File: config.mk
export PLATFORM = ihp-sg13g2
export DESIGN_NAME = biquinary_seq_ctrl
export DESIGN_NICKNAME = d
export VERILOG_FILES = /design/src/rtl/biquinary_seq_ctrl.sv
export SDC_FILE = /design/constraint.sdc
export NUM_CORES = 1
export LEC_CHECK = 0
export ABC_AREA = 1
export BUFFER_PORTS_ARGS = -buffer_cell sg13g2_buf_4
export CAP_MARGIN = 25
export CORE_MARGIN = 18
export CORE_UTILIZATION = 40
export CTS_BUF_LIST = sg13g2_buf_16
export DETAILED_ROUTE_END_ITERATION = 7
export PLACE_DENSITY_LB_ADDON = 0.15
export SKIP_CTS_REPAIR_TIMING = 1
export SYNTH_ARGS = -nofsm -noshare
export SYNTH_HDL_FRONTEND = slang
export SYNTH_SLANG_ARGS = --single-unit
File: constraint.sdc
create_clock -name clk -period 3 [get_ports clk]
set_clock_uncertainty 0.2 [all_clocks]
set_input_delay 0.3 -clock clk [delete_from_list [all_inputs] [get_ports clk]]
set_output_delay 0.3 -clock clk [all_outputs]
set_load 0.005 [all_outputs]
File: src/rtl/biquinary_seq_ctrl.sv
// biquinary_seq_ctrl: command-driven synchronous BCD decade chain with target match, wrap and biquinary view
module biquinary_seq_ctrl #(
   parameter int DIGITS = 2
) (
   input  logic                  clk,
   input  logic                  rst,
   input  logic                  cmd_valid,
   output logic                  cmd_ready,
   input  logic [1:0]            cmd_op,
   input  logic [4*DIGITS-1:0]   cmd_data,
   input  logic [4*DIGITS-1:0]   target,
   input  logic                  tick,
   output logic [4*DIGITS-1:0]   count_bcd,
   output logic [4*DIGITS-1:0]   count_bq,
   output logic                  running,
   output logic                  done,
   output logic                  match,
   output logic                  wrap
);
   localparam int W = 4*DIGITS;
   localparam logic [1:0] IDLE = 2'd0, RUN = 2'd1, DONE = 2'd2;
   localparam logic [1:0] OP_CLEAR = 2'b00, OP_LOAD = 2'b01, OP_START = 2'b10;
   logic [1:0]   state_q, state_d;
   logic [W-1:0] count_q, count_d, tgt_q, tgt_d, inc;
   logic         ready_q, ready_d, match_q, match_d, wrap_q, wrap_d, all9, accept;
   function automatic logic [W-1:0] bcd_fix(input logic [W-1:0] v);
      logic [W-1:0] r;
      for (int i = 0; i < DIGITS; i++) r[4*i +: 4] = (v[4*i +: 4] > 4'd9) ? 4'd0 : v[4*i +: 4];
      return r;
   endfunction
   // decimal increment; all9 ends high only when every digit carried
   always_comb begin
      all9 = 1'b1;
      inc  = count_q;
      for (int i = 0; i < DIGITS; i++) begin
         if (all9) inc[4*i +: 4] = (count_q[4*i +: 4] == 4'd9) ? 4'd0 : count_q[4*i +: 4] + 4'd1;
         all9 = all9 & (count_q[4*i +: 4] == 4'd9);
      end
   end
   assign accept = cmd_valid & ready_q;
   always_comb begin
      state_d = state_q;
      count_d = count_q;
      tgt_d   = tgt_q;
      ready_d = ~accept;
      match_d = 1'b0;
      wrap_d  = 1'b0;
      if (accept) begin
         case (cmd_op)
            OP_CLEAR: begin count_d = '0; state_d = IDLE; end
            OP_LOAD:  begin count_d = bcd_fix(cmd_data); state_d = IDLE; end
            OP_START: begin tgt_d = bcd_fix(target); state_d = RUN; end
            default:  state_d = (state_q == RUN) ? IDLE : state_q;
         endcase
      end else if (state_q == RUN && tick) begin
         count_d = inc;
         wrap_d  = all9;
         match_d = (inc == tgt_q);
         state_d = (inc == tgt_q) ? DONE : RUN;
      end
   end
   always_ff @(posedge clk) begin
      if (!rst) begin
         state_q <= IDLE;
         count_q <= '0;
         tgt_q   <= '0;
         ready_q <= 1'b1;
         match_q <= 1'b0;
         wrap_q  <= 1'b0;
      end else begin
         state_q <= state_d;
         count_q <= count_d;
         tgt_q   <= tgt_d;
         ready_q <= ready_d;
         match_q <= match_d;
         wrap_q  <= wrap_d;
      end
   end
   assign cmd_ready = ready_q;
   assign count_bcd = count_q;
   assign running   = (state_q == RUN);
   assign done      = (state_q == DONE);
   assign match     = match_q;
   assign wrap      = wrap_q;
   // for d>=5 the low three bits minus 5 (mod 8) give d mod 5
   for (genvar g = 0; g < DIGITS; g++) begin : g_bq
      logic [3:0] d;
      logic       bi;
      assign d  = count_q[4*g +: 4];
      assign bi = (d >= 4'd5);
      assign count_bq[4*g +: 4] = {d[2:0] - (bi ? 3'd5 : 3'd0), bi};
   end
endmodule
; ---- After elaboration in Yosys (flattened, before gate mapping)
; Index checks and enable logic that the tools add are counted.
[op_classes]
addsub = 4
magnitude_cmp = 6
eq_ne = 9
mux = 17
bitwise = 5
reduce_logical = 8
[op_table]
columns = cell, n
row1 = 4-bit two-way mux, 7
row2 = 4-bit greater-than comparator (second input constant), 4
row3 = 8-bit two-way mux, 2
row4 = 8-bit case mux with 2 select lines, 1
row5 = 4-bit by 1-bit adder with 4-bit output (second input constant), 2
row6 = 4-bit == test (second input constant), 2
row7 = 8-bit == test, 1
row8 = 4-bit by 3-bit >= comparator with 1-bit output (second input constant), 2
row9 = 2-bit two-way mux, 4
row10 = 3-bit two-way mux, 2
row11 = 2-bit AND reduction, 3
row12 = 3-bit subtractor, 2
row13 = 2-bit by 1-bit == test with 1-bit output (second input constant), 2
row14 = 2-bit == test (second input constant), 2
row15 = 4-bit by 3-bit inequality test with 1-bit output (second input constant), 1
row16 = 2-bit case mux with 2 select lines, 1
row17 = 3-bit by 1-bit inequality test with 1-bit output (second input constant), 1
row18 = 1-bit NOT, 3
row19 = 3-bit OR reduction, 1
row20 = 1-bit AND, 2
row21 = 2-bit zero test, 1
row22 = 2-bit nonzero test, 1
row23 = 2-bit OR reduction, 1
row24 = 1-bit logical AND, 1
[word_totals]
ff_bits = 21
inputBits = 22
out_inout_bits = 21
elab_cells = 55

; ---- Logic depth before layout (Yosys ltp)
; Gate-level depths: netlist (run 1).
[logic_depth]
ltp_word = 7
depth_mapped = 14
depth_no_buf = 13

; ---- Worst setup path before layout (run 1)
; Ideal clock, no wire load.
[synth_timing]
path_kind = flip-flop to flip-flop
start = reg count_q[0] (netlist: count_bcd[0])
end = reg state_q[0]
setup_time_ps = 126
t_arrival_ps = 1093
t_required_ps = 2674
slack_ps = 1581
stages_incl_launch_ff = 13
path_cell_list = dfrbpq_1 buf_16 nand2_2 inv_4 nand3_1 nor2_2 nand2_2 nand3_1 nand3_1 nor2_2 nand2_2 nand2_1 a21oi_2
[synth_via]
elab_chain_len = 6
word_cells_on_any_way = 8
classes_between = add/sub: 1 / eq/ne: 2 / mux: 5
[synth_lines]
columns = element, line_no
row1 = from (decl), 24  ; logic [W-1:0] count_q, count_d, tgt_q, tgt_d, inc;
row2 = from (signal assigned), 72  ; count_q <= count_d;
row3 = 4-bit by 1-bit adder with 4-bit output or 4-bit == test (tied branches), "36, 37"
row4 = 4-bit two-way mux, 36  ; if (all9) inc[4*i +: 4] = (count_q[4*i +: 4] == 4'd9) ? 4'd0 : count_q[4*i +: 4] + 4'd1;
row5 = 8-bit == test (*), 59  ; state_d = (inc == tgt_q) ? DONE : RUN;
row6 = 2-bit two-way mux (*), 59
row7 = 2-bit two-way mux (*), 55  ; end else if (state_q == RUN && tick) begin
row8 = 2-bit two-way mux (*), 48  ; if (accept) begin
row9 = to (signal assigned), 71  ; state_q <= state_d;
row10 = to (decl), 23  ; logic [1:0] state_q, state_d;
; Mark *: on every way between the ends. The rest lies on a longest branch, timed or not. The select of a mux whose other input is x is not followed.
; A chain may end at the register's enable or synchronous reset.

; ---- Final worst setup path (run 1)
[layout_timing]
start = reg count_q[0] (netlist: count_bcd[0])
end = reg state_q[1]
; Same word-level chain as after synthesis.

==> impl_metrics.tcl, run 1 <==
set metrics [dict create \
    drt_iter0_drc 76 \
    maxSlewViolCount 0 \
    critPathTopFamily "simple AND/OR/NAND/NOR gates" \
    dp_slack_ns 1.29 \
    synth_top_cells_by_area "dfrbpq_1 38%, nand2_1 11%, nand3_1 8.3%" \
    max_stage_delay_ns 0.23 \
    switchingPower_mw 0.176 \
    p_int_mw 0.708 \
    rows 21 \
    syn_avg_cell_area_sq_um 12.8 \
    cp_data_arrival_time_ns 1.53 \
    max_freq_mhz 580 \
    final_nets 307 \
    drc 0 \
    io_buffers 42 \
    status "finished clean" \
    crit_path_top_delay_cell "nand3_1" \
    grt_max_degree 9 \
    routed_wl_mm 5.80 \
    finalCriticalPeriod_ns 1.72 \
    critPathRequiredTime_ns 2.80 \
    antenna_found_initial 0 \
    synthFlopType "dfrbpq_1" \
    ant_nets 0 \
    synth_common_cells "41 x nand2_1, 29 x inv_1, 25 x nand3_1" \
    swShare 0.199 \
    critPathKind "reg -> reg" \
    cap_violations 0 \
    grt_pass1_vias 1574 \
    ys.warnings.count 1 \
    num_vias 1526 \
    yosysMostFrequentCell "nand2_1" \
    combPwrFrac 0.155 \
    dr.pass1.iters 4 \
    syn2layout_area_growth_pct 35.7 \
    p_leak_nw 195 \
    final.period_utilization 0.575 \
    final_layout_size_suffix_gt1_frac 0.227 \
    core-area_sq_um 6520 \
    ioPinCount 43 \
    post-route-util 0.569 \
    path_cells "buf_1, nand2_2, inv_4, nand3_1, nor2_2, nand2_2, nand3_1, nand3_1, nor2_2, nand3_1, a21oi_1" \
    cts-root-buf "buf_16" \
    crit_buf_inv 2 \
    power.density_nw_per_um2 239 \
    cp-start-kind "register" \
    max_slew.worst_pin.slew_ns 0.310 \
    die_height_um 119 \
    viasPerCell 5.34 \
    worstHoldPathType "reg -> reg" \
    setup-tns-final_ns 0 \
    relSlewSlack 0.876 \
    nWellTaps 0 \
    wl_per_cell_um 20.3 \
    htree_levels 2 \
    grt_pass1_wl_mm 9.37 \
    hpwl_mm 4.80 \
    diodes 0 \
    ys_ff_latch 21 \
    die_w_um 119 \
    grt_remaining_overflow 0 \
    hold-path-cell-count 2 \
    synth_cells 214 \
    synth_largest_area_cell "dfrbpq_1" \
    setup_viol 0 \
    r2r_cells 11 \
    worst-path-stages 11 \
    start_util 0.419 \
    hold_viol 0 \
    clk_latency_ns 0.14 \
    worst_setup_path_end_kind "register" \
    dieArea_sq_um 14100 \
    irDropWorstVdd_v 0.00229 \
    nFillCells 394 \
    cts_buffers 5 \
    crit_top_cell "nand3_1" \
    syn_area_sq_um 2730 \
    rsz0062_at_grt "no" \
    cts_buffer_depth 2 \
    clockPowerShare 0.384 \
    grt_use_total 0.0609 \
    crit_path_max_fanout 6 \
    drv_fanout 0 \
    setup_ws_ns 1.28 \
    cts.clk_slew.worst_paths_ns 0.02 \
    ys_seq_area_frac 0.377 \
    cts_tree "done" \
    synth.top_cell.area_share 0.377 \
    cts.sinks 21 \
    ys_types 29 \
    seqPwrFrac 0.460 \
    gp_congestion 0.499 \
]
-- cell usage in the layout, fill, tap and decap left out, drive strengths merged --
cell type,netlist,routed
a21o,2,2
a21oi,18,18
a221oi,6,6
a22oi,3,3
and3,1,1
buf,6,55
dfrbpq,21,21
inv,30,33
nand2,51,51
nand2b,2,2
nand3,25,25
nand4,4,4
nor2,18,18
nor2b,3,3
nor3,3,3
nor4,2,2
o21ai,11,11
or2,3,3
tiehi,1,21
xnor2,2,2
xor2,2,2
-- power groups by stage --
stage,Combinational [mW],Clock [mW],Sequential (mW)
4_1_cts,0.138,0.345,0.407
3_3_place_gp,0.136,0,0.409
2_1_floorplan,0.0762,0,0.407
3_5_place_dp,0.137,0,0.409
6_report,0.137,0.340,0.407
5_1_grt,0.153,0.358,0.408
-- area by class of cell --
| class | instances | area, sq um | share of cell area |
|---|---|---|---|
| Multi-Input combinational cell | 156 | 1440 | 0.390 |
| Sequential cell | 21 | 1030 | 0.278 |
| Timing Repair Buffer | 50 | 668 | 0.180 |
| Clock buffer | 5 | 227 | 0.0612 |
| Inverter | 30 | 169 | 0.0455 |
| Tie cell | 21 | 152 | 0.0411 |
| Clock inverter | 3 | 16.3 | 0.00441 |
-- worst min-delay path: cells and delay by family, from the launching register on --
| family | cells | cell delay (ns) |
|---|---|---|
| buffers and inverters | 1 | 0.05 |
| flip-flops | 1 | 0.17 |
| AO/OA/AOI/OAI | 1 | 0.05 |
-- per-layer routing --
| layer | part of all wire | wire length [um] | track usage | vias up |
|---|---|---|---|---|
| Metal5 | 0 | 0 | 0 | - |
| Metal4 | 0.0091 | 53 | 0 | 0 |
| Metal3 | 0.45 | 2600 | 0.0977 | 10 |
| Metal2 | 0.54 | 3150 | 0.153 | 662 |
| Metal1 | - | - | - | 854 |
-- path summary, 6_finish.rpt --
| check | slack (ns) | to | start |
|---|---|---|---|
| setup / recovery | 1.28 | state_q[1] | count_bcd[0] |
| hold / removal | 0.10 | tgt_q[3] | tgt_q[3] |
| setup reg to reg | 1.28 | state_q[1] | count_bcd[0] |
| hold reg to reg | 0.10 | tgt_q[3] | tgt_q[3] |
-- sequential cells by signal (all words and copies together), names as in the netlist --
signal	cells
wrap	1
count_bcd	8
tgt_q	8
state_q	2
match	1
cmd_ready	1
-- per-stage QoR --
step / hold slack [ns] / cells / power [mW] / cell area [sq um]
2_1_floorplan: 0.0788 / 234 / 0.483 / 2880
3_3_place_gp: 0.0975 / 278 / 0.546 / 3460
3_5_place_dp: 0.108 / 278 / 0.547 / 3460
4_1_cts: 0.113 / 286 / 0.889 / 3710
5_1_grt: 0.128 / 286 / 0.920 / 3710
6_report: 0.104 / 286 / 0.884 / 3710
-- kinds of logic after synthesis --
| family | count (synthesis) | synth area share |
|---|---|---|
| xor gates and xnor gates | 4 | 0.0213 |
| buffers and inverters | 36 | 0.0917 |
| other | 1 | 0.00266 |
| DFF | 21 | 0.377 |
| AOI/OAI and AO/OA | 40 | 0.151 |
| and+or+nand+nor | 112 | 0.356 |
Note: power is estimated with default switching activity, not from simulation.
==> run 2: changes to the inputs <==
==> constraint.sdc (replaced) <==
create_clock -name clk -period 1.7 [get_ports clk]
set_clock_uncertainty 0.2 [all_clocks]
set_input_delay 0.17 -clock clk [delete_from_list [all_inputs] [get_ports clk]]
set_output_delay 0.17 -clock clk [all_outputs]
set_load 0.005 [all_outputs]
==> run 2 against run 1 <==
Non-clock buffer count increased by 2. Sequential share of layout area down 0.051 points. Critical path depth is 1 lower. Final cell count increased by 0.70%. Flip-flop and latch count unchanged. Cell area up 0.54%. Highest routed layer unchanged.
==> impl_metrics.tcl, run 2 (synthesis gave the netlist of run 1 again) <==
set metrics [dict create \
    wl_per_cell_um 19.5 \
    p_int_mw 1.25 \
    cts_buffers 5 \
    seqPwrFrac 0.463 \
    core-area_sq_um 6520 \
    critPathRequiredTime_ns 1.49 \
    r2r-start "count_bcd[3]" \
    p_leak_nw 195 \
    antenna_found_initial 0 \
    grt_pass1_vias 1687 \
    dr.pass1.iters 4 \
    cts-root-buf "buf_16" \
    crit_path_start "count_bcd[3]" \
    cap_violations 0 \
    grt_max_degree 9 \
    gp_congestion 0.510 \
    max_slew.worst_pin.slew_ns 0.313 \
    final.period_utilization 0.889 \
    switchingPower_mw 0.305 \
    dp_slack_ns 0.168 \
    critPathKind "reg -> reg" \
    nWellTaps 0 \
    r2r_cells 10 \
    ioPinCount 43 \
    routed.top_layer "Metal4" \
    swShare 0.196 \
    setup-tns-final_ns 0 \
    final_layout_size_suffix_gt1_frac 0.236 \
    place_inst 280 \
    htree_levels 2 \
    grt_remaining_overflow 0 \
    metal4_length_um 69 \
    status "finished clean" \
    drv_fanout 0 \
    rsz0062_at_grt "no" \
    layout_commonest_cell "buf_4" \
    cp_data_arrival_time_ns 1.30 \
    cp-start-kind "register" \
    power.density_nw_per_um2 418 \
    diodes 0 \
    drc 0 \
    dieArea_sq_um 14100 \
    grt_use_total 0.0605 \
    die_height_um 119 \
    power_mw 1.56 \
    post-route-util 0.572 \
    clk_latency_ns 0.13 \
    irDropWorstVdd_v 0.00790 \
    hpwl_mm 4.65 \
    relSlewSlack 0.875 \
    cts.clk_slew.worst_paths_ns 0.02 \
    maxSlewViolCount 0 \
    clockPowerShare 0.383 \
    final_nets 309 \
    start_util 0.419 \
    worstHoldPathType "in -> reg" \
    wl_metal3_mm 2.61 \
    finalCriticalPeriod_ns 1.51 \
    nFillCells 383 \
    routed_wl_mm 5.60 \
    cts_tree "done" \
    max_freq_mhz 661 \
    viasPerCell 5.39 \
    setup_ws_ns 0.188 \
    worst_setup_path_end_kind "register" \
    drt_iter0_drc 57 \
    ant_nets 0 \
    rows 21 \
    grt_pass1_wl_mm 9.75 \
    cts_buffer_depth 2 \
    hold_viol 0 \
    rr_endpoint "match" \
    io_buffers 42 \
    drt-metal2-wl_mm 2.92 \
    crit_path_max_fanout 6 \
    die_w_um 119 \
    crit_end "match" \
    num_vias 1553 \
    final_cells 288 \
    layout_common_cells "42 x buf_4, 41 x nand2_1, 32 x inv_1" \
    combPwrFrac 0.154 \
    syn2layout_area_growth_pct 36.4 \
    cts.sinks 21 \
    setup_viol 0 \
    r2r_slack_ns 0.19 \
]
## run 2: power groups by stage
stage | clock network [mW] | logic [mW] | registers [mW]
2_1_floorplan | 0 | 0.134 | 0.719
3_3_place_gp | 0 | 0.242 | 0.724
3_5_place_dp | 0 | 0.242 | 0.724
4_1_cts | 0.607 | 0.243 | 0.720
5_1_grt | 0.633 | 0.271 | 0.724
6_report | 0.596 | 0.240 | 0.720
## run 2: how the worst min path moves through the flow
stage               from         to  slack (ns)  depth (start not counted)
2_1_floorplan        rst  cmd_ready        0.04                          1
3_3_place_gp    tgt_q[3]   tgt_q[3]        0.10                          2
3_5_place_dp    tgt_q[3]   tgt_q[3]         0.1                          2
4_1_cts        target[4]   tgt_q[4]        0.01                          3
5_1_grt        target[2]   tgt_q[2]        0.01                          3
6_report       target[4]   tgt_q[4]        0.02                          3
## run 2: final cells by class
cell class	count	area (sq um)	share of cell area
sequential	21	1030	0.277
timing repair buffer	52	684	0.184
inverter	30	169	0.0453
multi-input combinational	156	1440	0.388
clock inverter	3	16.3	0.00438
clock buffer	5	227	0.0609
tie	21	152	0.0409
## run 2: worst max-delay path: stages (launching register included)
cell	delay (ns)
dfrbpq_1	0.24
nand2_2	0.09
inv_4	0.04
nand3_1	0.21
nor2_2	0.12
nand3_1	0.10
nand2_2	0.07
nand3_1	0.09
nand2_2	0.06
nand2_2	0.06
nor4_2	0.09
## run 2: metal layers
layer / vias up / track usage
Metal5: - / 0
Metal4: 0 / 0
Metal3: 19 / 0.101
Metal2: 679 / 0.146
Metal1: 855 / -
## run 2: per-stage QoR
stage | hold WS [ns] | cell area (sq um)
floorplan | 0.0390 | 2880
global placement | 0.101 | 3480
detailed placement | 0.0982 | 3480
CTS | 0.0123 | 3720
global route | 0.0138 | 3720
finish | 0.0199 | 3720
==> run 3: changes to the inputs <==
--- a/config.mk
+++ b/config.mk
@@ -5,7 +5,6 @@
 export SDC_FILE = /design/constraint.sdc
 export NUM_CORES = 1
 export LEC_CHECK = 0
-export ABC_AREA = 1
 export BUFFER_PORTS_ARGS = -buffer_cell sg13g2_buf_4
 export CAP_MARGIN = 25
 export CORE_MARGIN = 18
==> run 3 against run 2 <==
Power is 2.8% lower. Flip-flop and latch count stayed put. Routed wire length is 10% higher. Highest routed layer unchanged. Global-route usage is 0.30 points lower. Critical endpoint is now state_q[1]. Synthesized cell count is 3.3% higher. Count of clock-buffer cells in the layout stayed put.
==> impl_metrics.tcl, run 3 <==
set metrics [dict create \
    status "finished clean" \
    crit_path_max_fanout 8 \
    max_stage_delay_ns 0.27 \
    ys.warnings.count 1 \
    grt_pass1_vias 1595 \
    p_leak_nw 226 \
    routed_wl_mm 6.18 \
    critPathTopFamily "simple AND/OR/NAND/NOR gates" \
    drt_iter0_drc 46 \
    final_layout_size_suffix_gt1_frac 0.179 \
    cap_violations 0 \
    crit_path_top_delay_cell "dfrbpq_1" \
    swShare 0.185 \
    viasPerCell 5.55 \
    synth.top_cell.area_share 0.347 \
    hpwl_mm 4.98 \
    grt_pass1_wl_mm 9.64 \
    clk_latency_ns 0.13 \
    seqPwrFrac 0.465 \
    drc 0 \
    power.density_nw_per_um2 387 \
    drt-metal2-wl_mm 3.13 \
    synthFlopType "dfrbpq_1" \
    cts-root-buf "buf_16" \
    diodes 0 \
    die_height_um 122 \
    syn_area_sq_um 2960 \
    cp_data_arrival_time_ns 1.27 \
    die_w_um 122 \
    core-area_sq_um 7110 \
    max_slew.worst_pin.slew_ns 0.312 \
    relSlewSlack 0.876 \
    synth_largest_area_cell "dfrbpq_1" \
    cts_tree "done" \
    power_mw 1.51 \
    max_freq_mhz 680 \
    num_vias 1614 \
    setup-tns-final_ns 0 \
    antenna_found_initial 0 \
    gp_congestion 0.527 \
    synth_top_cells_by_area "dfrbpq_1 35%, o21ai_1 8.3%, xnor2_1 4.9%" \
    ioPinCount 43 \
    register_area_sq_um 1030 \
    ys_types 31 \
    cts.sinks 21 \
    dr.pass1.iters 4 \
    irDropWorstVdd_v 0.00381 \
    cts.clk_slew.worst_paths_ns 0.02 \
    critPathRequiredTime_ns 1.50 \
    final_nets 312 \
    clockPowerShare 0.396 \
    hold_ws_ns 0.0115 \
    syn_avg_cell_area_sq_um 13.4 \
    grt_use_total 0.0575 \
    crit_path_start "count_bcd[2]" \
    drv_fanout 0 \
    synth_cells 221 \
    metal4_length_um 102 \
    dieArea_sq_um 14900 \
    post-route-util 0.550 \
    synth_common_cells "27 x o21ai_1, 21 x dfrbpq_1, 17 x inv_1" \
    htree_levels 2 \
    crit_buf_inv 0 \
    syn2layout_area_growth_pct 32.0 \
    cts_buffers 5 \
    nFillCells 399 \
    maxSlewViolCount 0 \
    worst_setup_path_end_kind "register" \
    worstHoldPathType "in -> reg" \
    final.period_utilization 0.865 \
    grt_remaining_overflow 0 \
    cts_buffer_depth 2 \
    path_cells "nand2b_2, a21oi_1, or3_1, a22oi_1, nand3_1, o21ai_1" \
    ant_nets 0 \
    p_int_mw 1.23 \
    layout_commonest_cell "buf_4" \
    rows 22 \
    cp-start-kind "register" \
    finalCriticalPeriod_ns 1.47 \
    switchingPower_mw 0.281 \
    wl_per_cell_um 21.2 \
    r2r-start "count_bcd[2]" \
    ys_ff_latch 21 \
    hp-start "rst" \
    grt_max_degree 9 \
    ys_seq_area_frac 0.347 \
    rsz0062_at_grt "no" \
    wl_metal3_mm 2.95 \
    yosysMostFrequentCell "o21ai_1" \
    combPwrFrac 0.140 \
    dp_slack_ns 0.233 \
    setup_ws_ns 0.229 \
    hold_viol 0 \
    start_util 0.417 \
    setup_viol 0 \
    io_buffers 42 \
    layout_common_cells "42 x buf_4, 27 x o21ai_1, 21 x dfrbpq_1, 21 x tiehi, 20 x inv_1" \
    multi_input_area_sq_um 1650 \
    nWellTaps 0 \
    critPathKind "reg -> reg" \
]
[run 3: cell types whose count changed after synthesis, sizes merged, moves of 9 or more]
cell   change
nor2b     +13
inv       -13
buf        +9
nand2     -36
nand3     -14
o21ai     +16
[run 3: power groups by stage]
stage,Clock (mW),Sequential [mW],Combinational [mW]
3_5_place_dp,0,0.708,0.211
6_report,0.599,0.703,0.211
3_3_place_gp,0,0.707,0.211
5_1_grt,0.626,0.705,0.233
2_1_floorplan,0,0.702,0.128
4_1_cts,0.609,0.703,0.212
[run 3: final cells by class]
class / instances / area share
clock inverter: 3 / 0.00418
clock buffer: 5 / 0.0580
tie: 21 / 0.0390
multi-input combinational: 167 / 0.423
inverter: 17 / 0.0237
sequential: 21 / 0.263
timing repair buffer: 57 / 0.188
[run 3: kinds of logic (layout without fill, tap and decap cells)]
| family | after synthesis | count (layout) | share of synthesized area |
|---|---|---|---|
| compound gates | 55 | 55 | 0.182 |
| xor+xnor | 13 | 13 | 0.0637 |
| buf+inv | 32 | 82 | 0.0913 |
| flops | 21 | 21 | 0.347 |
| mux | 1 | 1 | 0.00613 |
| other cells | 1 | 21 | 0.00245 |
| simple gates | 98 | 98 | 0.307 |
[run 3: routing by layer]
layer,vias up,track usage,part of all wire
Metal1,890,-,-
Metal2,706,0.137,0.51
Metal3,18,0.0971,0.48
Metal4,0,0,0.016
Metal5,-,0,0
[run 3: per-stage QoR]
stage / instance area [sq um] / instances
floorplan: 3110 / 241
CTS: 3910 / 291
detailed placement: 3670 / 283
global placement: 3670 / 283
global route: 3910 / 291
finish: 3910 / 291
[run 3: final timing paths]
check | to | slack (ns) | cells past startpoint
max reg2reg | state_q[1] | 0.23 | 6
min | cmd_ready | 0.01 | 2
max | state_q[1] | 0.23 | 6
min reg2reg | tgt_q[3] | 0.12 | 2
